### config.mk
export PLATFORM = asap7
export DESIGN_NAME = uart_tx_framer_seq
export DESIGN_NICKNAME = d
export VERILOG_FILES = /design/src/rtl/uart_tx_framer_seq.sv
export SDC_FILE = /design/constraint.sdc
export NUM_CORES = 1
export LEC_CHECK = 0
export BUFFER_PORTS_ARGS = -buffer_cell BUFx2_ASAP7_75t_R
export CAP_MARGIN = 40
export CORE_UTILIZATION = 35
export CORNER = TC
export CTS_BUF_LIST = BUFx8_ASAP7_75t_R
export DETAILED_ROUTE_END_ITERATION = 10
export MAX_ROUTING_LAYER = M5
export SKIP_CTS_REPAIR_TIMING = 1
export SYNTH_ARGS = -nofsm -noshare
export SYNTH_HDL_FRONTEND = slang
export SYNTH_SLANG_ARGS = --single-unit
### constraint.sdc
# times in ps, capacitances in fF
create_clock -name clk -period 357 [get_ports clk]
set_input_delay 35.7 -clock clk [delete_from_list [all_inputs] [get_ports clk]]
set_output_delay 35.7 -clock clk [all_outputs]
set_load 3 [all_outputs]
### src/rtl/uart_tx_framer_seq.sv
// UART transmit framer: latches one configured frame per valid/ready handshake and
// shifts start, data (LSB first), optional parity and stop bits out on baud_tick.
module uart_tx_framer_seq #(
  parameter int DATA_MAX = 9,
  parameter int LEN_W    = 4
) (
  input  logic                clk,
  input  logic                rst,
  input  logic                baud_tick,
  input  logic [DATA_MAX-1:0] data_in,
  input  logic [LEN_W-1:0]    data_len,
  input  logic [1:0]          parity_type,
  input  logic                stop_bits,
  input  logic                in_valid,
  output logic                in_ready,
  output logic                tx,
  output logic                tx_active,
  output logic                frame_done,
  output logic                cfg_err
);

  typedef enum logic [2:0] {
    S_IDLE,
    S_WAIT,
    S_START,
    S_DATA,
    S_PARITY,
    S_STOP1,
    S_STOP2
  } state_t;

  // Everything the engine needs about a frame, resolved once at acceptance.
  typedef struct packed {
    logic [DATA_MAX-1:0] data;
    logic [LEN_W-1:0]    last_idx;
    logic                par_en;
    logic                par_bit;
    logic                two_stop;
  } frame_t;

  state_t           state, state_n;
  frame_t           cur, cur_n;
  frame_t           pend, pend_n;
  frame_t           in_frame;
  logic             pend_valid, pend_valid_n;
  logic [LEN_W-1:0] idx, idx_n;
  logic             tx_n, tx_active_n, frame_done_n, cfg_err_n;
  logic             len_ok, accept, take, final_stop, end_frame;
  logic             data_xor;

  function automatic logic tx_level(input state_t s, input frame_t f,
                                    input logic [LEN_W-1:0] bit_idx);
    case (s)
      S_START:  return 1'b0;
      S_DATA:   return f.data[bit_idx];
      S_PARITY: return f.par_bit;
      default:  return 1'b1;
    endcase
  endfunction

  assign len_ok = (data_len >= LEN_W'(5)) && (data_len <= LEN_W'(DATA_MAX));

  // Parity only covers the data_len LSBs; upper payload bits are don't-care.
  always_comb begin
    data_xor = 1'b0;
    for (int i = 0; i < DATA_MAX; i++) begin
      if (i < int'(data_len)) data_xor = data_xor ^ data_in[i];
    end
    in_frame.data     = data_in;
    in_frame.last_idx = data_len - LEN_W'(1);
    in_frame.par_en   = (parity_type == 2'b01) || (parity_type == 2'b10);
    in_frame.par_bit  = (parity_type == 2'b01) ? ~data_xor : data_xor;
    in_frame.two_stop = stop_bits;
  end

  assign final_stop = (state == S_STOP2) || ((state == S_STOP1) && !cur.two_stop);
  assign in_ready   = (state == S_IDLE) || (final_stop && !pend_valid);
  assign accept     = in_valid && in_ready;
  assign take       = accept && len_ok;
  assign end_frame  = final_stop && baud_tick;

  // NOTE: every signal written here gets a default first, so no path through
  // the case statement leaves a value unassigned and infers a latch.
  always_comb begin
    state_n      = state;
    cur_n        = cur;
    idx_n        = idx;
    pend_n       = pend;
    pend_valid_n = pend_valid;
    frame_done_n = 1'b0;
    cfg_err_n    = accept && !len_ok;

    case (state)
      S_IDLE: begin
        if (take) begin
          cur_n   = in_frame;
          state_n = S_WAIT;
        end
      end
      S_WAIT: begin
        if (baud_tick) state_n = S_START;
      end
      S_START: begin
        if (baud_tick) begin
          state_n = S_DATA;
          idx_n   = '0;
        end
      end
      S_DATA: begin
        if (baud_tick) begin
          if (idx == cur.last_idx) state_n = cur.par_en ? S_PARITY : S_STOP1;
          else                     idx_n   = idx + LEN_W'(1);
        end
      end
      S_PARITY: begin
        if (baud_tick) state_n = S_STOP1;
      end
      S_STOP1: begin
        if (baud_tick && cur.two_stop) state_n = S_STOP2;
      end
      default: ;
    endcase

    // A frame taken in the final stop state either chains straight into the
    // next start bit (same-cycle end) or waits in the pending slot.
    if (end_frame) begin
      frame_done_n = 1'b1;
      if (pend_valid) begin
        cur_n        = pend;
        pend_valid_n = 1'b0;
        state_n      = S_START;
      end else if (take) begin
        cur_n   = in_frame;
        state_n = S_START;
      end else begin
        state_n = S_IDLE;
      end
    end else if (take && (state != S_IDLE)) begin
      pend_n       = in_frame;
      pend_valid_n = 1'b1;
    end

    tx_n        = tx_level(state_n, cur_n, idx_n);
    tx_active_n = (state_n != S_IDLE) && (state_n != S_WAIT);
  end

  // NOTE: sequential state uses non-blocking assignments so every flop samples
  // pre-edge values regardless of process evaluation order.
  always_ff @(posedge clk or negedge rst) begin
    if (!rst) begin
      state      <= S_IDLE;
      cur        <= '0;
      pend       <= '0;
      pend_valid <= 1'b0;
      idx        <= '0;
      tx         <= 1'b1;
      tx_active  <= 1'b0;
      frame_done <= 1'b0;
      cfg_err    <= 1'b0;
    end else begin
      state      <= state_n;
      cur        <= cur_n;
      pend       <= pend_n;
      pend_valid <= pend_valid_n;
      idx        <= idx_n;
      tx         <= tx_n;
      tx_active  <= tx_active_n;
      frame_done <= frame_done_n;
      cfg_err    <= cfg_err_n;
    end
  end

endmodule

==> results of run 1 <==
## layout by cell type (no fill, tap or decap), drive strengths merged, types with 10 or more instances in the layout
cell type  Yosys  layout
TIEHI          1      44
AND4          10      10
OA211         15      15
INV           46      49
BUF           19      94
OAI21         10      10
NOR2          21      21
AND3          10      10
NAND2         19      19
DFFASRHQN     44      44
AO21          31      31
AND2          17      17
XNOR2         11      11
OA21          16      16
## critical path, stage by stage, from the launching register on
cell and delay (ps):
DFFASRHQNx1 77, INVx4 17, AND5x2 46, OA31x2 45, AND4x1 34, OA33x2 28
AO221x1 29, AO211x2 23, AND4x1 27, OA222x2 34
## logic make-up after synthesis
| family | Yosys count |
|---|---|
| buf+inv | 65 |
| other cells | 1 |
| compound gates | 105 |
| simple gates | 105 |
| xor+xnor | 13 |
| flops | 44 |
## path summary, 6_finish.rpt
path	to	slack, ps	depth (start not counted)
min in group asynchronous	frame_done	15	1
max	tx	-19	9
min reg2reg	pend[10]	71	2
min	pend[0]	10	2
max reg2reg	tx	-19	9
max in group asynchronous	tx	262	1
## registers in the layout (all words and copies together), names as in the netlist
name        cells
idx             4
frame_done      1
pend_valid      1
pend           16
cur            16
tx_active       1
state           3
tx              1
cfg_err         1
## layout make-up
type	instances	area, sq um	share of cell area
Clock buffer	5	0.8748	0.01522
Clock inverter	3	0.1750	0.003045
Inverter	46	2.172	0.03781
Multi-Input combinational cell	224	25.18	0.4382
Sequential cell	44	16.68	0.2903
Tap cell	82	2.391	0.04161
Tie cell	44	1.925	0.03349
Timing Repair Buffer	89	8.063	0.1403
## power by group through the flow
stage	combinational (mW)	sequential [mW]	clock (mW)
after floorplan	0.388	0.292	0
after global placement	0.510	0.297	0
after detailed placement	0.514	0.296	0
after CTS	0.515	0.293	0.103
after global routing	0.548	0.300	0.107
final	0.525	0.295	0.102
## stage by stage
stage	hold WS [ps]	util	instances
floorplan	9.032	-	376
global placement	63.91	0.4415	524
detailed placement	63.85	0.4415	524
CTS	8.780	0.4498	532
global route	8.175	0.4577	537
finish	9.718	0.4577	537
## per-layer routing
metal | global-route usage | share of wire | up-vias
M2 | 0.1862 | 0.41 | 1989
M7 | - | 0 | -
M1 | - | - | 1360
M6 | - | 0 | 0
M5 | 0.01607 | 0.019 | 0
M3 | 0.1481 | 0.49 | 195
M4 | 0.01337 | 0.078 | 21
==> impl_results.md, run 1 <==
* Pin count of the biggest net entering global routing at 45
* Die X-Extent at 13.38 um
* Top cells by area, synth: DFFASRHQNx1 (37%), AO21x1 (6.0%), INVx1 (4.1%)
* Clock Path Buffers at 2
* GRT Total Usage at 0.09739
* Reg-to-reg critical path startpoint: state[2]
* FF+latch count, synth at 44
* Hold wc startpoint: stop_bits
* Core outline area at 125.5 sq um
* CTS buffer count at 5
* Via count of the first global-routing pass at 3255
* Synth Instances at 333
* H-Tree Level Count at 2
* Reg power frac at 0.320
* DIE HEIGHT at 13.38 um
* Area grow syn2layout at 26.68%
* Leakage power at 45.81 nW
* Setup slack after layout at -18.93 ps
* Worst Hold Class: in -> reg
* Seq/Total Area, Yosys at 0.3677
* Ys Warns at 1
* Top FF cell, synth: DFFASRHQNx1
* Part of the cycle the worst path needs at 1.053
* Fillcell total at 688
* Design area at 57.46 sq um
* First-pass GRT wire length at 1676 um
* Largest area contributor in the netlist: DFFASRHQNx1
* Final min period at 375.9 ps
* Clk network pwr share at 0.110
* Psw at 0.3381 mW
* Synth unique cells at 41
* Maxcap violations at 0
* Share of Yosys cell area claimed by the top area cell type at 0.3677
* Port buffer count at 24
* Avg Cell Area, Syn at 0.1362 sq um
* Unrepaired setup endpoints after global routing: true
* VDD IR max at 3.819 mV
* Post-Route WL at 1073 um
* Complex-gate fraction of the synthesized area at 0.2748
* Comb pwr share at 0.570
* Final Net Count at 474
* Clock Latency Late Sink at 49 ps
* Die area at 179.1 sq um
* Setup WS pre-CTS at -19.20 ps
* Internal Power at 0.5836 mW
* Setup tns final at -34.77 ps
* DRT antenna net count at 0
* DR WL M4 at 84 um
* Number of vias per cell at 6.639
* Clk slew on worst S/H paths at 18 ps
* Final setup violation count at 5
* Wire length on M3 at 530 um
* Largest family of logic cells by synthesized area: compound AO/OA/AOI/OAI gates
* Sw Share at 0.3668
* Async S/R FF share, synth at 1.000
* Worst Path Max Fanout at 5
* Simple-Gate Fraction of Synth Area at 0.2228
* WL/cell at 1.998 um
* Post-synth top cells: DFFASRHQNx1 (44), INVx1 (43), AO21x1 (31)
* CTS Root Buffer Type: BUFx8
* Power after layout at 0.9218 mW
* Initial core utilization at 0.3613
* Worst-margin pin slew at 222.8 ps
* Xor/xnor share of the synthesized area at 0.04597
* # IOs at 25
* Rel. slew slack at 0.3036
* Final GP Congestion at 0.6346
* CTS sink count at 44
* Placement Rows at 41
* Adder-Cell Fraction of Synth Area at 0
* Data arrival time of the critical path at 410 ps
* # diodes at 0
* Proportion of layout cells with a drive suffix above 1 at 0.4418
* Startpoint types: flip-flop
* Status: complete, but fails checks
* PD cells at 16040 mW/mm^2
* GRT overflow at 0
* Crit. Startpoint: state[2]
* Failing checks: negative setup slack
* Layout Skew at 3.218 ps
* Max-slew violations at 0
* Max Clock Freq at 2.660 GHz
* M2 Wirelength at 437 um
* Placement Cell Area at 55.42 sq um
* Via count at 3565
* Fin. Hold Viols at 0
* Critical path class: reg -> reg
* Initial DRC Count at 101
* # DRC at 0
* Most common cell in the netlist: DFFASRHQNx1
* Cell area after synthesis at 45.36 sq um
* CP Capture Type: flip-flop
* CTS tree: built
* Hpwl dp at 817.8 um
* Required @ worst endpoint at 391 ps
* DRT Pass-1 Iters at 4
(Power assumes the default switching activity.)
==> inputs of run 2 (changes only) <==
--- a/config.mk
+++ b/config.mk
@@ -16,3 +16,4 @@
 export SYNTH_ARGS = -nofsm -noshare
 export SYNTH_HDL_FRONTEND = slang
 export SYNTH_SLANG_ARGS = --single-unit
+export TNS_END_PERCENT = 50
==> impl_results.md, run 2 (synthesis results as in run 1) <==
* Sw Share at 0.3661 (-0.0007345)
* GRT overflow at 0 (unchanged)
* # IOs at 25 (unchanged)
* Setup tns final at -24.08 ps (+10.69 ps)
* Placement Rows at 41 (unchanged)
* Inst Count DP at 524 (unchanged)
* Initial core utilization at 0.3613 (unchanged)
* Part of the cycle the worst path needs at 1.052 (about the same)
* Design area at 57.28 sq um (-0.30%)
* Core outline area at 125.5 sq um (unchanged)
* Most common cell after layout, fill and taps aside: BUFx3
* Layout Cells excl Fill at 537 (unchanged)
* Clock Latency Late Sink at 49 ps (about the same)
* CTS tree: built
* Final setup violation count at 5 (unchanged)
* Clk network pwr share at 0.111 (about the same)
* M3 usage at 0.1481 (unchanged)
* Initial DRC Count at 83 (-18%)
* GRT Total Usage at 0.09739 (unchanged)
* Placement Cell Area at 55.42 sq um (unchanged)
* Unrepaired setup endpoints after global routing: true
* H-Tree Level Count at 2 (unchanged)
* Critical path class: reg -> reg
* Startpoint types: flip-flop
* Worst R2R Setup Slack at -19 ps (about the same)
* Reg power frac at 0.320 (about the same)
* Hold wc startpoint: stop_bits
* Worst Hold Class: in -> reg
* Hpwl dp at 817.8 um (unchanged)
* CTS sink count at 44 (unchanged)
* Finished Core Util at 0.4563 (-0.001394)
* Capturing point of the worst reg2reg path: tx
* CTS Root Buffer Type: BUFx8
* Die X-Extent at 13.38 um (unchanged)
* Max Clock Freq at 2.663 GHz (about the same)
* Clk slew on worst S/H paths at 17 ps (about the same)
* DIE HEIGHT at 13.38 um (unchanged)
* Hold worst-path end: pend[0]
* Die area at 179.1 sq um (unchanged)
* Fillcell total at 689 (+0.15%)
* GRT busiest layer: M2
* Rel. slew slack at 0.2970 (-0.006646)
* Comb pwr share at 0.569 (about the same)
* VDD IR max at 3.708 mV (-2.9%)
* # diodes at 0 (unchanged)
* Worst-margin pin slew at 225.0 ps (+2.127 ps)
* Power after layout at 0.9177 mW (-0.44%)
* Via count at 3568 (+0.084%)
* Setup WS pre-CTS at -19.20 ps (unchanged)
* Area grow syn2layout at 26.29%
* M4 Resource Use GR at 0.01337 (unchanged)
* Via count of the first global-routing pass at 3255 (unchanged)
* Max-slew violations at 0 (unchanged)
* Fin. Hold Viols at 0 (unchanged)
* Psw at 0.3360 mW (-0.64%)
* PD cells at 16020 mW/mm^2 (-0.13%)
* Largest regs: cur (16), pend (16), idx (4)
* CTS buffer count at 5 (unchanged)
* Status: complete, but fails checks
* Setup slack after layout at -18.56 ps (+0.3729 ps)
* Final Net Count at 474 (unchanged)
* DRT Pass-1 Iters at 4 (unchanged)
* Reg-to-reg critical path startpoint: state[2]
* R2R cell count at 9 (unchanged)
* Hold slack final at 9.913 ps (+0.1950 ps)
* Port buffer count at 24 (unchanged)
* Data arrival time of the critical path at 409 ps (about the same)
* Final min period at 375.6 ps (-0.3729 ps)
* Proportion of layout cells with a drive suffix above 1 at 0.4352 (-0.006593)
* First-pass GRT wire length at 1676 um (unchanged)
* # DRC at 0 (unchanged)
* CP Capture Type: flip-flop
* Post-Route WL at 1073 um (unchanged)
* WL/cell at 1.998 um (unchanged)
* Leakage power at 45.62 nW (-0.41%)
* Worst Path Max Fanout at 5 (unchanged)
* Failing checks: negative setup slack
* Most frequent cells in the layout: BUFx3 (53), DFFASRHQNx1 (44), TIEHIx1 (44)
* Required @ worst endpoint at 390 ps (about the same)
* Hold path cells at 2 (unchanged)
* Grt M2 use at 0.1862 (unchanged)
* Final GP Congestion at 0.6346 (unchanged)
* Pin count of the biggest net entering global routing at 45 (unchanged)
* DRT antenna net count at 0 (unchanged)
* Layout Skew at 2.960 ps (-0.2584 ps)
* Internal Power at 0.5817 mW (-0.32%)
* Maxcap violations at 0 (unchanged)
* Clock Path Buffers at 2 (unchanged)
* Number of vias per cell at 6.644 (about the same)
-- run 2: area by class of cell --
class	instances	area, sq um	share of cell area
sequential	44	16.68	0.2912
timing repair buffer	89	8.063	0.1407
clock inverter	3	0.1750	0.003054
inverter	46	2.172	0.03792
tap	82	2.391	0.04174
tie	44	1.925	0.03360
clock buffer	5	0.8748	0.01527
multi-input combinational	224	25.00	0.4365
-- run 2: per-layer routing --
layer | vias up | wire length (um)
M7 | - | 0
M6 | 0 | 0
M5 | 0 | 19
M4 | 20 | 82
M3 | 199 | 527
M2 | 1989 | 443
M1 | 1360 | -
-- run 2: worst max path at each step --
stage / from / end / slack (ps) / cells past startpoint
after global placement: state[0] / tx / -15 / 10
after detailed placement: state[0] / tx / -19 / 10
after CTS: state[0] / tx / -19 / 10
after floorplan: state[0] / tx / -14 / 11
final: state[2] / tx / -19 / 9
after global routing: state[0] / tx / -25 / 11
-- run 2: worst max-delay path, stage by stage, from the launching register on --
cell	delay, ps
DFFASRHQNx1	76
INVx4	17
AND5x2	46
OA31x2	45
AND4x1	34
OA33x2	28
AO221x1	29
AO211x2	23
AND4x1	27
OA222x2	34
-- run 2: power groups by stage --
| stage | clock [mW] | sequential, mW | combinational [mW] |
|---|---|---|---|
| 5_1_grt | 0.107 | 0.298 | 0.546 |
| 2_1_floorplan | 0 | 0.292 | 0.388 |
| 4_1_cts | 0.103 | 0.293 | 0.515 |
| 3_3_place_gp | 0 | 0.297 | 0.510 |
| 6_report | 0.102 | 0.293 | 0.523 |
| 3_5_place_dp | 0 | 0.296 | 0.514 |
==> inputs of run 3 (changes only) <==
--- a/config.mk
+++ b/config.mk
@@ -7,6 +7,7 @@
 export LEC_CHECK = 0
 export BUFFER_PORTS_ARGS = -buffer_cell BUFx2_ASAP7_75t_R
 export CAP_MARGIN = 40
+export CORE_MARGIN = 3
 export CORE_UTILIZATION = 35
 export CORNER = TC
 export CTS_BUF_LIST = BUFx8_ASAP7_75t_R
==> impl_results.md, run 3 (synthesis results as in run 1) <==
* Placement Rows at 41 (unchanged)
* DRT antenna net count at 0 (unchanged)
* Hold wc startpoint: stop_bits
* GRT Total Usage at 0.05698 (-0.04041)
* Critical path class: reg -> reg
* Rel. slew slack at 0.3280 (+0.03098)
* Hold worst-path end: pend[0]
* Final GP Congestion at 0.6421 (+1.2%)
* Initial core utilization at 0.3613 (unchanged)
* Placement Cell Area at 55.39 sq um (about the same)
* Post-Route WL at 1118 um (+4.2%)
* Clk network pwr share at 0.119 (+0.008)
* Final Net Count at 476 (+0.42%)
* CP Capture Type: flip-flop
* Worst-margin pin slew at 215.1 ps (-9.914 ps)
* GRT overflow at 0 (unchanged)
* Via count at 3560 (-0.22%)
* Startpoint types: flip-flop
* Wire length on M3 at 535 um (+1.5%)
* # IOs at 25 (unchanged)
* Layout Skew at 2.918 ps (-0.04160 ps)
* DRT Pass-1 Iters at 4 (unchanged)
* Part of the cycle the worst path needs at 1.082 (+0.03051)
* Capturing point of the worst reg2reg path: tx
* Final min period at 386.4 ps (+10.89 ps)
* Worst Hold Class: in -> reg
* Area grow syn2layout at 27.19%
* CTS sink count at 44 (unchanged)
* Via count of the first global-routing pass at 3216 (-1.2%)
* Pin count of the biggest net entering global routing at 45 (unchanged)
* Status: complete, but fails checks
* Port buffer count at 24 (unchanged)
* VDD IR max at 3.430 mV (-7.5%)
* R2R cell count at 10 (+1)
* Fin. Hold Viols at 0 (unchanged)
* Clock Latency Late Sink at 49 ps (about the same)
* Maxcap violations at 0 (unchanged)
* Final setup violation count at 1 (-4)
* Most common cell after layout, fill and taps aside: BUFx3
* Reg power frac at 0.319 (about the same)
* Core outline area at 125.5 sq um (unchanged)
* Initial DRC Count at 140 (+69%)
* Leakage power at 46.32 nW (+1.5%)
* Comb pwr share at 0.563 (-0.006)
* WL/cell at 2.074 um (+3.8%)
* Hpwl dp at 861.7 um (+5.4%)
* DR WL M4 at 123 um (+50%)
* Required @ worst endpoint at 401 ps (+11 ps)
* Largest regs: cur (16), pend (16), idx (4)
* CTS tree: built
* First-pass GRT wire length at 1696 um (+1.2%)
* Most frequent cells in the layout: BUFx3 (57), DFFASRHQNx1 (44), TIEHIx1 (44)
* Worst R2R Setup Slack at -29 ps (-11 ps)
* CTS Root Buffer Type: BUFx8
* PD cells at 16050 mW/mm^2 (+0.19%)
* Setup tns final at -29.45 ps (-5.370 ps)
* Max Clock Freq at 2.588 GHz (-2.8%)
* Sw Share at 0.3621 (-0.003988)
* Design area at 57.69 sq um (+0.71%)
* Clk slew on worst S/H paths at 17 ps (about the same)
* M2 Wirelength at 429 um (-3.2%)
* Die area at 302.2 sq um (+69%)
* Finished Core Util at 0.4596 (+0.003252)
* # diodes at 0 (unchanged)
* Die X-Extent at 17.38 um (+30%)
* Unrepaired setup endpoints after global routing: true
* DIE HEIGHT at 17.38 um (+30%)
* Internal Power at 0.5907 mW (+1.5%)
* Psw at 0.3353 mW (-0.19%)
* Reg-to-reg critical path startpoint: state[1]
* Hold path cells at 2 (unchanged)
* Failing checks: negative setup slack
* Max-slew violations at 0 (unchanged)
* CTS buffer count at 5 (unchanged)
* Setup slack after layout at -29.45 ps (-10.89 ps)
* Clock Path Buffers at 2 (unchanged)
* H-Tree Level Count at 2 (unchanged)
* Data arrival time of the critical path at 431 ps (+22 ps)
* Worst Path Max Fanout at 6 (+1)
* Number of vias per cell at 6.605 (-0.59%)
* # DRC at 0 (unchanged)
* Proportion of layout cells with a drive suffix above 1 at 0.4376 (+0.002472)
run 3: changes by cell type in the layout (fill, tap and decap cells not counted), moves of 2 or more:
| cell | delta |
|---|---|
| AND2x2 | -2 |
| AND2x4 | +2 |
| BUFx3 | +4 |
| BUFx6f | -3 |
run 3: layer usage:
layer	vias to the layer above	GRT usage	part of all wire
M1	1366	-	-
M6	0	-	0
M7	-	-	0
M5	0	0.01196	0.026
M2	2004	0.1008	0.38
M4	17	0.01502	0.11
M3	173	0.08446	0.48
run 3: through the flow:
step	power [mW]	hold WS (ps)	worst slack, ps	instances
finish	0.9260	9.829	-29.45	539
global route	0.9587	8.177	-33.95	539
CTS	0.9130	8.449	-31.07	533
detailed placement	0.8033	63.60	-28.69	525
global placement	0.8003	63.22	-26.79	525
floorplan	0.6802	9.032	-14.42	376
run 3: worst max-delay path by stage:
stage               startpoint  to  slack, ps  cells past startpoint
floorplan             state[0]  tx        -14                     11
global placement      state[1]  tx        -27                     10
detailed placement    state[1]  tx        -29                     10
CTS                   state[1]  tx        -31                     10
global route          state[1]  tx        -34                     11
finish                state[1]  tx        -29                     10
run 3: critical path: stages (launching register included):
cell	delay (ps)
DFFASRHQNx1	73
BUFx3	31
BUFx6f	18
OR4x2	45
AO31x2	31
OA211x2	36
OR4x2	47
AO221x1	31
AO211x2	23
AND4x1	15
OA222x2	29
run 3: final cells by class:
type | instances | area, sq um
fill | 649 | 67.84
tie | 44 | 1.925
clock inverter | 2 | 0.1166
timing repair buffer | 90 | 8.106
multi-input combinational | 225 | 25.24
inverter | 46 | 2.187
tap | 82 | 2.391
clock buffer | 6 | 1.050
sequential | 44 | 16.68
run 3: power groups by stage:
stage,Clock [mW],Sequential [mW],Combinational [mW]
after floorplan,0,0.292,0.388
after global placement,0,0.298,0.503
after detailed placement,0,0.298,0.506
after CTS,0.111,0.294,0.507
after global routing,0.116,0.299,0.544
final,0.110,0.295,0.521
